## src/rtl/fsk_uart_rx.sv

```systemverilog
// FSK demodulating UART receiver: classifies the upstream carrier period into mark/space,
// debounces the level, and frames 8N1 bytes sampled mid-bit.
module fsk_uart_rx #(
  parameter int SAMPLES_PER_BIT = 1000,
  parameter int PERIOD_THRESH   = 40,
  parameter int PERIOD_MAX      = 200,
  parameter int FILT_LEN        = 4
) (
  input  logic        sample_clk,
  input  logic        rst,
  input  logic [15:0] period_in,
  output logic [7:0]  rx_data,
  output logic        rx_valid,
  output logic        frame_err,
  output logic        carrier_ok,
  output logic        bit_level
);

  localparam logic [15:0] HALF_LAST = 16'(SAMPLES_PER_BIT / 2 - 1);
  localparam logic [15:0] BIT_LAST  = 16'(SAMPLES_PER_BIT - 1);
  localparam logic [15:0] THRESH    = 16'(PERIOD_THRESH);
  localparam logic [15:0] PMAX      = 16'(PERIOD_MAX);
  localparam logic [3:0]  FILT_LAST = 4'(FILT_LEN - 1);

  typedef enum logic [2:0] {
    IDLE  = 3'd0,
    START = 3'd1,
    DATA  = 3'd2,
    STOP  = 3'd3,
    BREAK = 3'd4
  } state_t;

  logic        raw_p0;
  logic        carrier_p0;
  logic [3:0]  filt_cnt;
  logic        level_prev;
  logic        fall_edge;
  state_t      state;
  logic [15:0] baud_cnt;
  logic [2:0]  bit_idx;
  logic [7:0]  shift_reg;

  assign raw_p0     = (period_in <= THRESH);
  assign carrier_p0 = (period_in != 16'd0) && (period_in <= PMAX);
  assign fall_edge  = level_prev & ~bit_level;

  // Stage 1: carrier detect and glitch filter; the filter freezes while no carrier is present
  always_ff @(posedge sample_clk) begin
    if (!rst) begin
      carrier_ok <= 1'b0;
      filt_cnt   <= 4'd0;
      bit_level  <= 1'b1;
      level_prev <= 1'b1;
    end else begin
      carrier_ok <= carrier_p0;
      level_prev <= bit_level;
      if (carrier_ok) begin
        if (raw_p0 == bit_level) begin
          filt_cnt <= 4'd0;
        end else if (filt_cnt == FILT_LAST) begin
          bit_level <= ~bit_level;
          filt_cnt  <= 4'd0;
        end else begin
          filt_cnt <= filt_cnt + 4'd1;
        end
      end
    end
  end

  // Stage 2: framing FSM, samples the filtered level mid-bit with no resync inside a frame
  always_ff @(posedge sample_clk) begin
    if (!rst) begin
      state     <= IDLE;
      baud_cnt  <= 16'd0;
      bit_idx   <= 3'd0;
      shift_reg <= 8'h00;
      rx_data   <= 8'h00;
      rx_valid  <= 1'b0;
      frame_err <= 1'b0;
    end else begin
      rx_valid  <= 1'b0;
      frame_err <= 1'b0;
      case (state)
        IDLE: begin
          baud_cnt <= 16'd0;
          bit_idx  <= 3'd0;
          if (fall_edge && carrier_ok) begin
            state <= START;
          end
        end
        START: begin
          if (!carrier_ok) begin
            state    <= IDLE;
            baud_cnt <= 16'd0;
          end else if (baud_cnt == HALF_LAST) begin
            baud_cnt <= 16'd0;
            state    <= bit_level ? IDLE : DATA;
          end else begin
            baud_cnt <= baud_cnt + 16'd1;
          end
        end
        DATA: begin
          if (!carrier_ok) begin
            state     <= IDLE;
            baud_cnt  <= 16'd0;
            frame_err <= 1'b1;
          end else if (baud_cnt == BIT_LAST) begin
            shift_reg <= {bit_level, shift_reg[7:1]};
            baud_cnt  <= 16'd0;
            bit_idx   <= bit_idx + 3'd1;
            if (bit_idx == 3'd7) begin
              state <= STOP;
            end
          end else begin
            baud_cnt <= baud_cnt + 16'd1;
          end
        end
        STOP: begin
          if (!carrier_ok) begin
            state     <= IDLE;
            baud_cnt  <= 16'd0;
            frame_err <= 1'b1;
          end else if (baud_cnt == BIT_LAST) begin
            baud_cnt <= 16'd0;
            if (bit_level) begin
              rx_data  <= shift_reg;
              rx_valid <= 1'b1;
              state    <= IDLE;
            end else begin
              frame_err <= 1'b1;
              state     <= BREAK;
            end
          end else begin
            baud_cnt <= baud_cnt + 16'd1;
          end
        end
        BREAK: begin
          // Wait out a held-low line so it cannot look like a fresh start bit
          baud_cnt <= 16'd0;
          if (bit_level) begin
            state <= IDLE;
          end
        end
        default: begin
          state    <= IDLE;
          baud_cnt <= 16'd0;
        end
      endcase
    end
  end

endmodule

```

## config.mk

```make
export PLATFORM = ihp-sg13g2
export DESIGN_NAME = fsk_uart_rx
export DESIGN_NICKNAME = d
export VERILOG_FILES = /design/src/rtl/fsk_uart_rx.sv
export SDC_FILE = /design/constraint.sdc
export NUM_CORES = 1
export LEC_CHECK = 0
export BUFFER_PORTS_ARGS = -buffer_cell sg13g2_buf_2
export CORE_UTILIZATION = 45
export CTS_BUF_LIST = sg13g2_buf_4 sg13g2_buf_8
export DETAILED_ROUTE_END_ITERATION = 16
export PLACE_DENSITY = 0.65
export SLEW_MARGIN = 20
export SYNTH_ARGS = -nofsm -noshare
export SYNTH_HDL_FRONTEND = slang
export SYNTH_SLANG_ARGS = --single-unit
```

## constraint.sdc

```tcl
create_clock -name sample_clk -period 2.48 [get_ports sample_clk]
set_clock_uncertainty 0.2 [all_clocks]
set_input_delay 0.124 -clock sample_clk [delete_from_list [all_inputs] [get_ports sample_clk]]
set_output_delay 0.124 -clock sample_clk [all_outputs]
set_load 0.005 [all_outputs]
```

==> impl_metrics.py, run 1 <==
metrics = {
    "place": {
        "dp_hpwl_um": 5350,
        "dpl_cell_area_um2": 5040,
        "gp_congestion": 0.547,
        "place_ws_ps": 771,
        "io_buffers": 29,
    },
    "route": {
        "wl_um": 7040,
        "wl_metal2_um": 3670,
        "drc": 0,
        "routedWlPerCell_um": 20.2,
        "ant_nets": 0,
        "routed-wl-metal4_um": 111,
        "dr.pass1.iters": 4,
        "drtIter0Drc": 60,
        "dr_wl_metal3_um": 3270,
        "routed_via_density": 5.46,
        "vias": 1904,
    },
    "critical_path": {
        "crit_path_start_kind": "input pin",
        "path_max_fanout": 3,
        "worst_ep_arrival_time_ps": 2150,
        "r2r_slack_ps": 760,
        "crit_type": "in -> reg",
        "cp.required_ps": 2400,
        "end_kind": "register",
    },
    "timing": {
        "final_max_slew_viol_count": 0,
        "hold_violations": 0,
        "timing.slew.headroom_pct": 87.8,
        "drv_fanout": 0,
        "fin_crit_sh_pct": 90.2,
        "min_period_ps": 2240,
        "tightest_slew_ps": 307,
        "clock.fmax_mhz": 447,
        "fin_ws_ps": 244,
        "setup_violations": 0,
        "rsz0062_at_grt": "no",
        "finalSetupTns_ps": 0,
    },
    "cts": {
        "cts_setup_buffers": 0,
        "root_buffer": "buf_4",
        "cts_buffers": 9,
        "cts_buffer_depth": 2,
        "clk_pin_slew_worst_paths_ps": 50,
        "cts_tree": "done",
        "ctsResizeCount": 0,
        "cts_sinks": 47,
        "clk_latency_ps": 230,
        "htree_levels": 3,
    },
    "final_layout": {
        "layout_common_cells": "dfrbpq_1, tiehi, nor2_1, buf_2, and2_1",
        "drive_gt1_share_pct": 13.8,
        "fin_nets": 368,
        "stdcell_area_um2": 5260,
        "largest_reg_flops": 16,
        "antennaDiodeCount": 0,
        "area_delta_synth_final_pct": 17.3,
    },
    "power_and_ir_drop": {
        "ir_worst_vdd_v": 0.00261,
        "switching_power_mw": 0.196,
        "p_leak_nw": 297,
        "power.share.switching_pct": 14.3,
        "p_clk_share_pct": 21.9,
        "p_per_area_nw_per_um2": 260,
        "p_int_mw": 1.17,
        "seqPwrFrac_pct": 74.7,
        "total_power_mw": 1.37,
        "p_comb_share_pct": 3.4,
    },
    "die": {
        "core_area_um2": 9770,
        "io_pins": 30,
        "tapCellCount": 0,
        "initial_core_util_pct": 45.9,
        "rows": 26,
        "die_w_um": 135,
        "die_area_um2": 18200,
        "die_h_um": 135,
    },
    "synth": {
        "synthSimpleGateAreaFrac_pct": 26.5,
        "yosys_most_used_dff": "dfrbpq_1",
        "synth-seq-cells": 47,
        "synth.cell_area_um2": 4480,
        "synth-compound-area-share_pct": 5.55,
        "synthMuxAreaShare_pct": 7.49,
        "ys_types": 34,
        "synth_area_per_cell_um2": 17.4,
        "synthCells": 258,
        "synth_comb_area_leader": "simple AND/OR/NAND/NOR gates",
        "yosysWarnings": 1,
        "seq_area_frac_synth_pct": 51.4,
        "yosys.area_share.xor_xnor_pct": 5.18,
    },
    "global_route": {
        "grt_first_pass_wirelength_um": 11900,
        "antenna_found_initial": 0,
        "grt_usage_pct": 5.81,
        "grt_max_degree": 9,
        "grt_pass1_vias": 2076,
        "overflow": 0,
    },
    "run": {
        "maxCapViolations": 0,
    },
    "run_status": {
        "status": "finished, final reports clean",
    },
    "worst_hold_path": {
        "hold_class": "in -> reg",
    },
}
[critical path, cell delays in order]
cell and delay [ps]:
dlygate4sd3_1 360, buf_2 80, nor4_1 200, dlygate4sd3_1 450
nand3_1 70, dlygate4sd3_1 390, a221oi_1 80, dlygate4sd3_1 400
[through the flow]
step	util (%)	hold WS, ps	instances
after CTS	53.8	64.7	349
final	53.8	83.3	349
after detailed placement	51.6	89.7	334
after global placement	51.6	99.3	334
after global routing	53.8	113	349
after floorplan	-	66.4	304
[repair_timing]
item                                   4_1_cts  5_1_grt
endpoints found under the hold margin        4        0
setup endpoints to repair                    0        0
hold buffers                                 5        0
[cells in the mapped netlist (all sizes together) (2+ instances only)]
library cell / number / area, um^2
and3: 4 / 50.8
nor4: 7 / 87.1
nor3: 9 / 81.6
inv: 12 / 67.1
nand2b: 7 / 63.5
nand4: 9 / 98.0
dfrbpq: 47 / 2300
xnor2: 8 / 116
nor2: 31 / 225
and2: 20 / 181
mux2: 18 / 336
nand2: 16 / 116
nand3: 17 / 154
o21ai: 7 / 63.5
or2: 2 / 20.0
buf: 7 / 98.0
xor2: 8 / 116
a21oi: 13 / 118
nor2b: 6 / 54.4
a221oi: 3 / 43.5
[metal layers]
layer / share of wire, % / up-vias / GRT usage (%)
Metal2: 52 / 822 / 13.9
Metal3: 46 / 23 / 9.77
Metal1: - / 1059 / -
Metal4: 1.6 / 0 / 0
Metal5: 0 / - / 0
[final cells by class]
class / count / area [um^2]
fillers: 571 / 4510
inverters: 12 / 67.1
clock buffers: 9 / 131
flip-flops and latches: 47 / 2300
multi-input cells: 191 / 2000
tie cells: 47 / 341
repair buffers: 42 / 405
clock inverters: 1 / 5.44
[logic make-up after synthesis]
family,after synthesis
compound gates,25
xor+xnor,16
buf+inv,19
flops,47
mux,18
other cells,1
simple gates,132
[power by group through the flow]
stage          clock network (mW)  registers (mW)  logic (mW)
2_1_floorplan                   0            1.04      0.0265
5_1_grt                     0.344            1.02      0.0528
3_5_place_dp                    0            1.04      0.0424
3_3_place_gp                    0            1.04      0.0416
6_report                    0.300            1.02      0.0466
4_1_cts                     0.310            1.02      0.0449
[final timing paths]
kind / end / depth (start not counted) / startpoint
setup / recovery: carrier_ok$_SDFF_PN0_ / 8 / period_in[13]
hold / removal: bit_level$_SDFFE_PN1P_ / 6 / period_in[7]
setup reg to reg: shift_reg[3]$_SDFFE_PN0P_ / 8 / carrier_ok$_SDFF_PN0_
hold reg to reg: filt_cnt[1]$_SDFFE_PN0P_ / 2 / filt_cnt[1]$_SDFFE_PN0P_
No activity file was read; power rests on OpenSTA's default activity.
==> run 2, diff against run 1 <==
--- a/config.mk
+++ b/config.mk
@@ -9,6 +9,7 @@
 export CORE_UTILIZATION = 45
 export CTS_BUF_LIST = sg13g2_buf_4 sg13g2_buf_8
 export DETAILED_ROUTE_END_ITERATION = 16
+export GPL_TIMING_DRIVEN = 0
 export PLACE_DENSITY = 0.65
 export SLEW_MARGIN = 20
 export SYNTH_ARGS = -nofsm -noshare
==> run 2 against run 1 <==
Sequential power barely moved; combinational power rose by 1%; die area did not move; critical path type unchanged; critical endpoint unchanged; largest cell class unchanged.
==> impl_metrics.py, run 2 (synthesis results as in run 1) <==
metrics = {
    "cts": {
        "cts_buffers": 9,
        "ctsResizeCount": 0,
        "clk_latency_ps": 230,
        "htree_levels": 3,
        "cts_tree": "done",
        "root_buffer": "buf_4",
        "clk_pin_slew_worst_paths_ps": 50,
        "cts_sinks": 47,
        "cts_buffer_depth": 2,
    },
    "run": {
        "maxCapViolations": 0,
    },
    "worst_hold_path": {
        "hold_path_depth": 6,
        "holdCritStartpoint": "period_in[7]",
        "hold_class": "in -> reg",
        "hold_end": "bit_level$_SDFFE_PN1P_",
    },
    "route": {
        "dr_wl_metal3_um": 3370,
        "drtIter0Drc": 85,
        "routed-wl-metal4_um": 33,
        "dr.pass1.iters": 4,
        "maxUsedRoutingLayer": "Metal4",
        "ant_nets": 0,
        "wl_metal2_um": 3550,
        "routed_via_density": 5.33,
        "drc": 0,
        "vias": 1888,
        "wl_um": 6950,
        "routedWlPerCell_um": 19.6,
    },
    "timing": {
        "timing.slew.headroom_pct": 87.9,
        "hold_violations": 0,
        "final_max_slew_viol_count": 0,
        "drv_fanout": 0,
        "fin_crit_sh_pct": 88.1,
        "tightest_slew_ps": 303,
        "finalSetupTns_ps": 0,
        "setup_violations": 0,
        "min_period_ps": 2190,
        "clock.fmax_mhz": 458,
        "rsz0062_at_grt": "no",
    },
    "final_layout": {
        "largest_reg_flops": 16,
        "fin_nets": 373,
        "antennaDiodeCount": 0,
        "drive_gt1_share_pct": 14.1,
        "layout_common_cells": "dfrbpq_1, tiehi, nor2_1, buf_2, and2_1",
        "area_delta_synth_final_pct": 19.2,
        "utilization_pct": 54.7,
    },
    "die": {
        "core_area_um2": 9770,
        "io_pins": 30,
        "rows": 26,
        "die_h_um": 135,
        "tapCellCount": 0,
        "die_area_um2": 18200,
        "die_w_um": 135,
        "initial_core_util_pct": 45.9,
    },
    "critical_path": {
        "crit_type": "in -> reg",
        "cp-startpoint": "period_in[13]",
        "crit_top_cell": "dlygate4sd3_1",
        "crit_path_start_kind": "input pin",
        "path_max_fanout": 3,
        "r2r_slack_ps": 780,
        "reg2reg_depth": 8,
        "cp.required_ps": 2400,
        "reg2reg_from": "baud_cnt[3]$_SDFF_PN0_",
        "r2r_end": "shift_reg[5]$_SDFFE_PN0P_",
        "cpPeakStageDelay_ps": 440,
        "worst_ep_arrival_time_ps": 2100,
        "end_kind": "register",
        "worstPathCellList": "dlygate4sd3_1, buf_2, nor4_1, dlygate4sd3_1, nand3_1, dlygate4sd3_1, a221oi_1, dlygate4sd3_1",
        "crit_path_top_delay_cell": "dlygate4sd3_1",
    },
    "power_and_ir_drop": {
        "seqPwrFrac_pct": 74.9,
        "p_per_area_nw_per_um2": 256,
        "p_int_mw": 1.17,
        "ir_worst_vdd_v": 0.00222,
        "p_leak_nw": 293,
        "p_comb_share_pct": 3.4,
        "total_power_mw": 1.36,
        "switching_power_mw": 0.192,
        "p_clk_share_pct": 21.6,
        "power.share.switching_pct": 14.0,
    },
    "place": {
        "io_buffers": 29,
        "dp_hpwl_um": 5370,
        "gp_congestion": 0.545,
    },
    "global_route": {
        "grt_usage_pct": 5.82,
        "antenna_found_initial": 0,
        "grt_first_pass_wirelength_um": 11600,
        "grt_max_degree": 9,
        "grt_pass1_vias": 1970,
        "overflow": 0,
    },
    "run_status": {
        "status": "finished, final reports clean",
    },
}
## run 2: changes by cell type in the layout (fill, tap and decap cells not counted), sizes merged
| cell | previous run | this run |
|---|---|---|
| buf | 46 | 51 |
## run 2: layer usage
| metal | vias up | GRT usage, % |
|---|---|---|
| Metal5 | - | 0 |
| Metal4 | 0 | 0 |
| Metal3 | 14 | 9.83 |
| Metal2 | 801 | 13.9 |
| Metal1 | 1073 | - |
## run 2: critical path, delay by kind of cell
| family | cells | cell delay (ps) |
|---|---|---|
| buf+inv | 5 | 1660 |
| simple gates | 2 | 240 |
| compound gates | 1 | 80 |
## run 2: timing repair
item | in CTS | in global routing
setup buffers | 0 | 0
hold buffers | 5 | 0
hold endpoints to repair | 7 | 0
## run 2: worst max-delay path by stage
stage / to / slack (ps) / cells after the start
floorplan: bit_idx[2]$_SDFFE_PN0P_ / 1060 / 7
global placement: bit_idx[2]$_SDFFE_PN0P_ / 930 / 7
detailed placement: shift_reg[5]$_SDFFE_PN0P_ / 790 / 8
CTS: carrier_ok$_SDFF_PN0_ / 310 / 8
global route: carrier_ok$_SDFF_PN0_ / 200 / 8
finish: carrier_ok$_SDFF_PN0_ / 290 / 8
## run 2: stage by stage
stage                     cell area (um^2)  worst slack, ps  hold WS (ps)  std cells
after detailed placement              5120              785          87.0        339
after floorplan                       4810             1060          66.4        304
after CTS                             5340              311          51.7        354
after global routing                  5340              201          69.5        354
final                                 5340              294          61.6        354
after global placement                5080              933          82.9        333
## run 2: layout make-up
cell class	count	area (um^2)
Buffer	7	98.0
Clock buffer	9	131
Clock inverter	1	5.44
Fill cell	568	4430
Inverter	12	67.1
Multi-Input combinational cell	191	2000
Sequential cell	47	2300
Tie cell	47	341
Timing Repair Buffer	40	388
## run 2: power groups by stage
stage | Combinational, mW | Clock, mW | Sequential, mW
floorplan | 0.0265 | 0 | 1.04
global placement | 0.0415 | 0 | 1.04
detailed placement | 0.0435 | 0 | 1.04
CTS | 0.0460 | 0.308 | 1.02
global route | 0.0537 | 0.336 | 1.02
finish | 0.0471 | 0.295 | 1.02
==> run 3, diff against run 2 <==
--- a/config.mk
+++ b/config.mk
@@ -10,7 +10,7 @@
 export CTS_BUF_LIST = sg13g2_buf_4 sg13g2_buf_8
 export DETAILED_ROUTE_END_ITERATION = 16
 export GPL_TIMING_DRIVEN = 0
-export PLACE_DENSITY = 0.65
+export PLACE_DENSITY = 0.63
 export SLEW_MARGIN = 20
 export SYNTH_ARGS = -nofsm -noshare
 export SYNTH_HDL_FRONTEND = slang
==> run 3 against run 2 <==
Count of clock-buffer cells in the layout stayed put; flip-flop and latch count stayed put; cell count stayed put; register-to-register slack worse by 20 ps; via count is 1.1% higher; core utilization stayed put; maximum frequency is 2.0% lower; global-route usage is 0.068 points higher; worst setup slack worse by 45 ps; non-clock buffer count stayed put; largest power group unchanged.
==> impl_metrics.py, run 3 (synthesis results as in run 1) <==
metrics = {
    "run_status": {
        "status": "finished, final reports clean",
    },
    "critical_path": {
        "crit_type": "in -> reg",
        "reg2reg_from": "baud_cnt[3]$_SDFF_PN0_",
        "r2r_slack_ps": 760,
        "worst_ep_arrival_time_ps": 2150,
        "r2r_end": "bit_idx[2]$_SDFFE_PN0P_",
        "end_kind": "register",
        "reg2reg_depth": 8,
        "cp.required_ps": 2400,
        "path_max_fanout": 3,
        "crit_path_start_kind": "input pin",
    },
    "place": {
        "dpl.cell_count": 339,
        "place_ws_ps": 758,
        "dp_hpwl_um": 5490,
        "dpl_cell_area_um2": 5120,
        "io_buffers": 29,
        "gp_congestion": 0.536,
    },
    "power_and_ir_drop": {
        "seqPwrFrac_pct": 74.8,
        "p_leak_nw": 298,
        "ir_worst_vdd_v": 0.00135,
        "p_per_area_nw_per_um2": 256,
        "p_int_mw": 1.17,
        "total_power_mw": 1.37,
        "power.share.switching_pct": 14.2,
        "p_clk_share_pct": 21.8,
        "switching_power_mw": 0.195,
        "p_comb_share_pct": 3.5,
    },
    "timing": {
        "finalSetupTns_ps": 0,
        "clock.fmax_mhz": 448,
        "setup_violations": 0,
        "tightest_slew_ps": 335,
        "rsz0062_at_grt": "no",
        "hold_violations": 0,
        "timing.slew.headroom_pct": 86.6,
        "min_period_ps": 2230,
        "final_max_slew_viol_count": 0,
        "drv_fanout": 0,
        "fin_ws_ps": 250,
        "hold-worst-slack_ps": 68.0,
        "fin_crit_sh_pct": 89.9,
    },
    "cts": {
        "clk_pin_slew_worst_paths_ps": 50,
        "clk_latency_ps": 230,
        "htree_levels": 3,
        "cts_buffer_depth": 2,
        "cts_buffers": 9,
        "cts_tree": "done",
        "cts_sinks": 47,
        "ctsResizeCount": 0,
        "root_buffer": "buf_4",
    },
    "global_route": {
        "grt_max_degree": 9,
        "grt_usage_pct": 5.88,
        "antenna_found_initial": 0,
        "grt_pass1_vias": 1973,
        "overflow": 0,
        "grt_first_pass_wirelength_um": 11600,
    },
    "die": {
        "die_h_um": 135,
        "tapCellCount": 0,
        "initial_core_util_pct": 45.9,
        "rows": 26,
        "io_pins": 30,
        "die_area_um2": 18200,
        "die_w_um": 135,
        "core_area_um2": 9770,
    },
    "final_layout": {
        "layout_common_cells": "dfrbpq_1, tiehi, nor2_1, buf_2, and2_1",
        "fin_nets": 373,
        "antennaDiodeCount": 0,
        "utilization_pct": 54.7,
        "stdcell_area_um2": 5340,
        "largest_reg_flops": 16,
        "drive_gt1_share_pct": 14.1,
        "area_delta_synth_final_pct": 19.2,
        "instances_no_fill": 354,
    },
    "run": {
        "maxCapViolations": 0,
    },
    "worst_hold_path": {
        "holdCritStartpoint": "period_in[7]",
        "hold_end": "bit_level$_SDFFE_PN1P_",
        "hold_class": "in -> reg",
        "hold_path_depth": 6,
    },
    "route": {
        "routedWlPerCell_um": 20.1,
        "vias": 1908,
        "ant_nets": 0,
        "drc": 0,
        "wl_um": 7120,
        "dr.pass1.iters": 4,
        "routed_via_density": 5.39,
        "drtIter0Drc": 80,
    },
}
run 3: layout make-up:
class	instances	area [um^2]
fill	548	4430
buffer	7	98.0
multi-input combinational	191	2000
timing repair buffer	40	388
clock buffer	9	131
inverter	12	67.1
clock inverter	1	5.44
tie	47	341
sequential	47	2300
run 3: timing repair:
item	in CTS	in global routing
hold endpoints to repair	7	0
hold buffers	5	0
setup buffers	0	0
run 3: worst max-delay path, cell delays in order:
cell and delay [ps]:
dlygate4sd3_1 360, buf_2 70, nor4_1 190, dlygate4sd3_1 450, nand3_1 70, dlygate4sd3_1 410
a221oi_1 80, dlygate4sd3_1 390
run 3: worst max path at each step:
stage,start,endpoint
finish,period_in[13],carrier_ok$_SDFF_PN0_
floorplan,baud_cnt[3]$_SDFF_PN0_,bit_idx[2]$_SDFFE_PN0P_
global placement,baud_cnt[3]$_SDFF_PN0_,bit_idx[2]$_SDFFE_PN0P_
global route,period_in[13],carrier_ok$_SDFF_PN0_
detailed placement,baud_cnt[3]$_SDFF_PN0_,bit_idx[2]$_SDFFE_PN0P_
CTS,period_in[13],carrier_ok$_SDFF_PN0_
run 3: layer usage:
metal | global-route usage, % | vias up | wire length, um
Metal5 | 0 | - | 0
Metal4 | 0 | 0 | 134
Metal3 | 9.55 | 27 | 3320
Metal2 | 14.5 | 818 | 3660
Metal1 | - | 1063 | -
run 3: power by group through the flow:
stage	clock network, mW	logic (mW)	registers, mW
6_report	0.298	0.0472	1.02
5_1_grt	0.340	0.0535	1.02
4_1_cts	0.312	0.0461	1.02
3_5_place_dp	0	0.0437	1.04
3_3_place_gp	0	0.0415	1.04
2_1_floorplan	0	0.0265	1.04
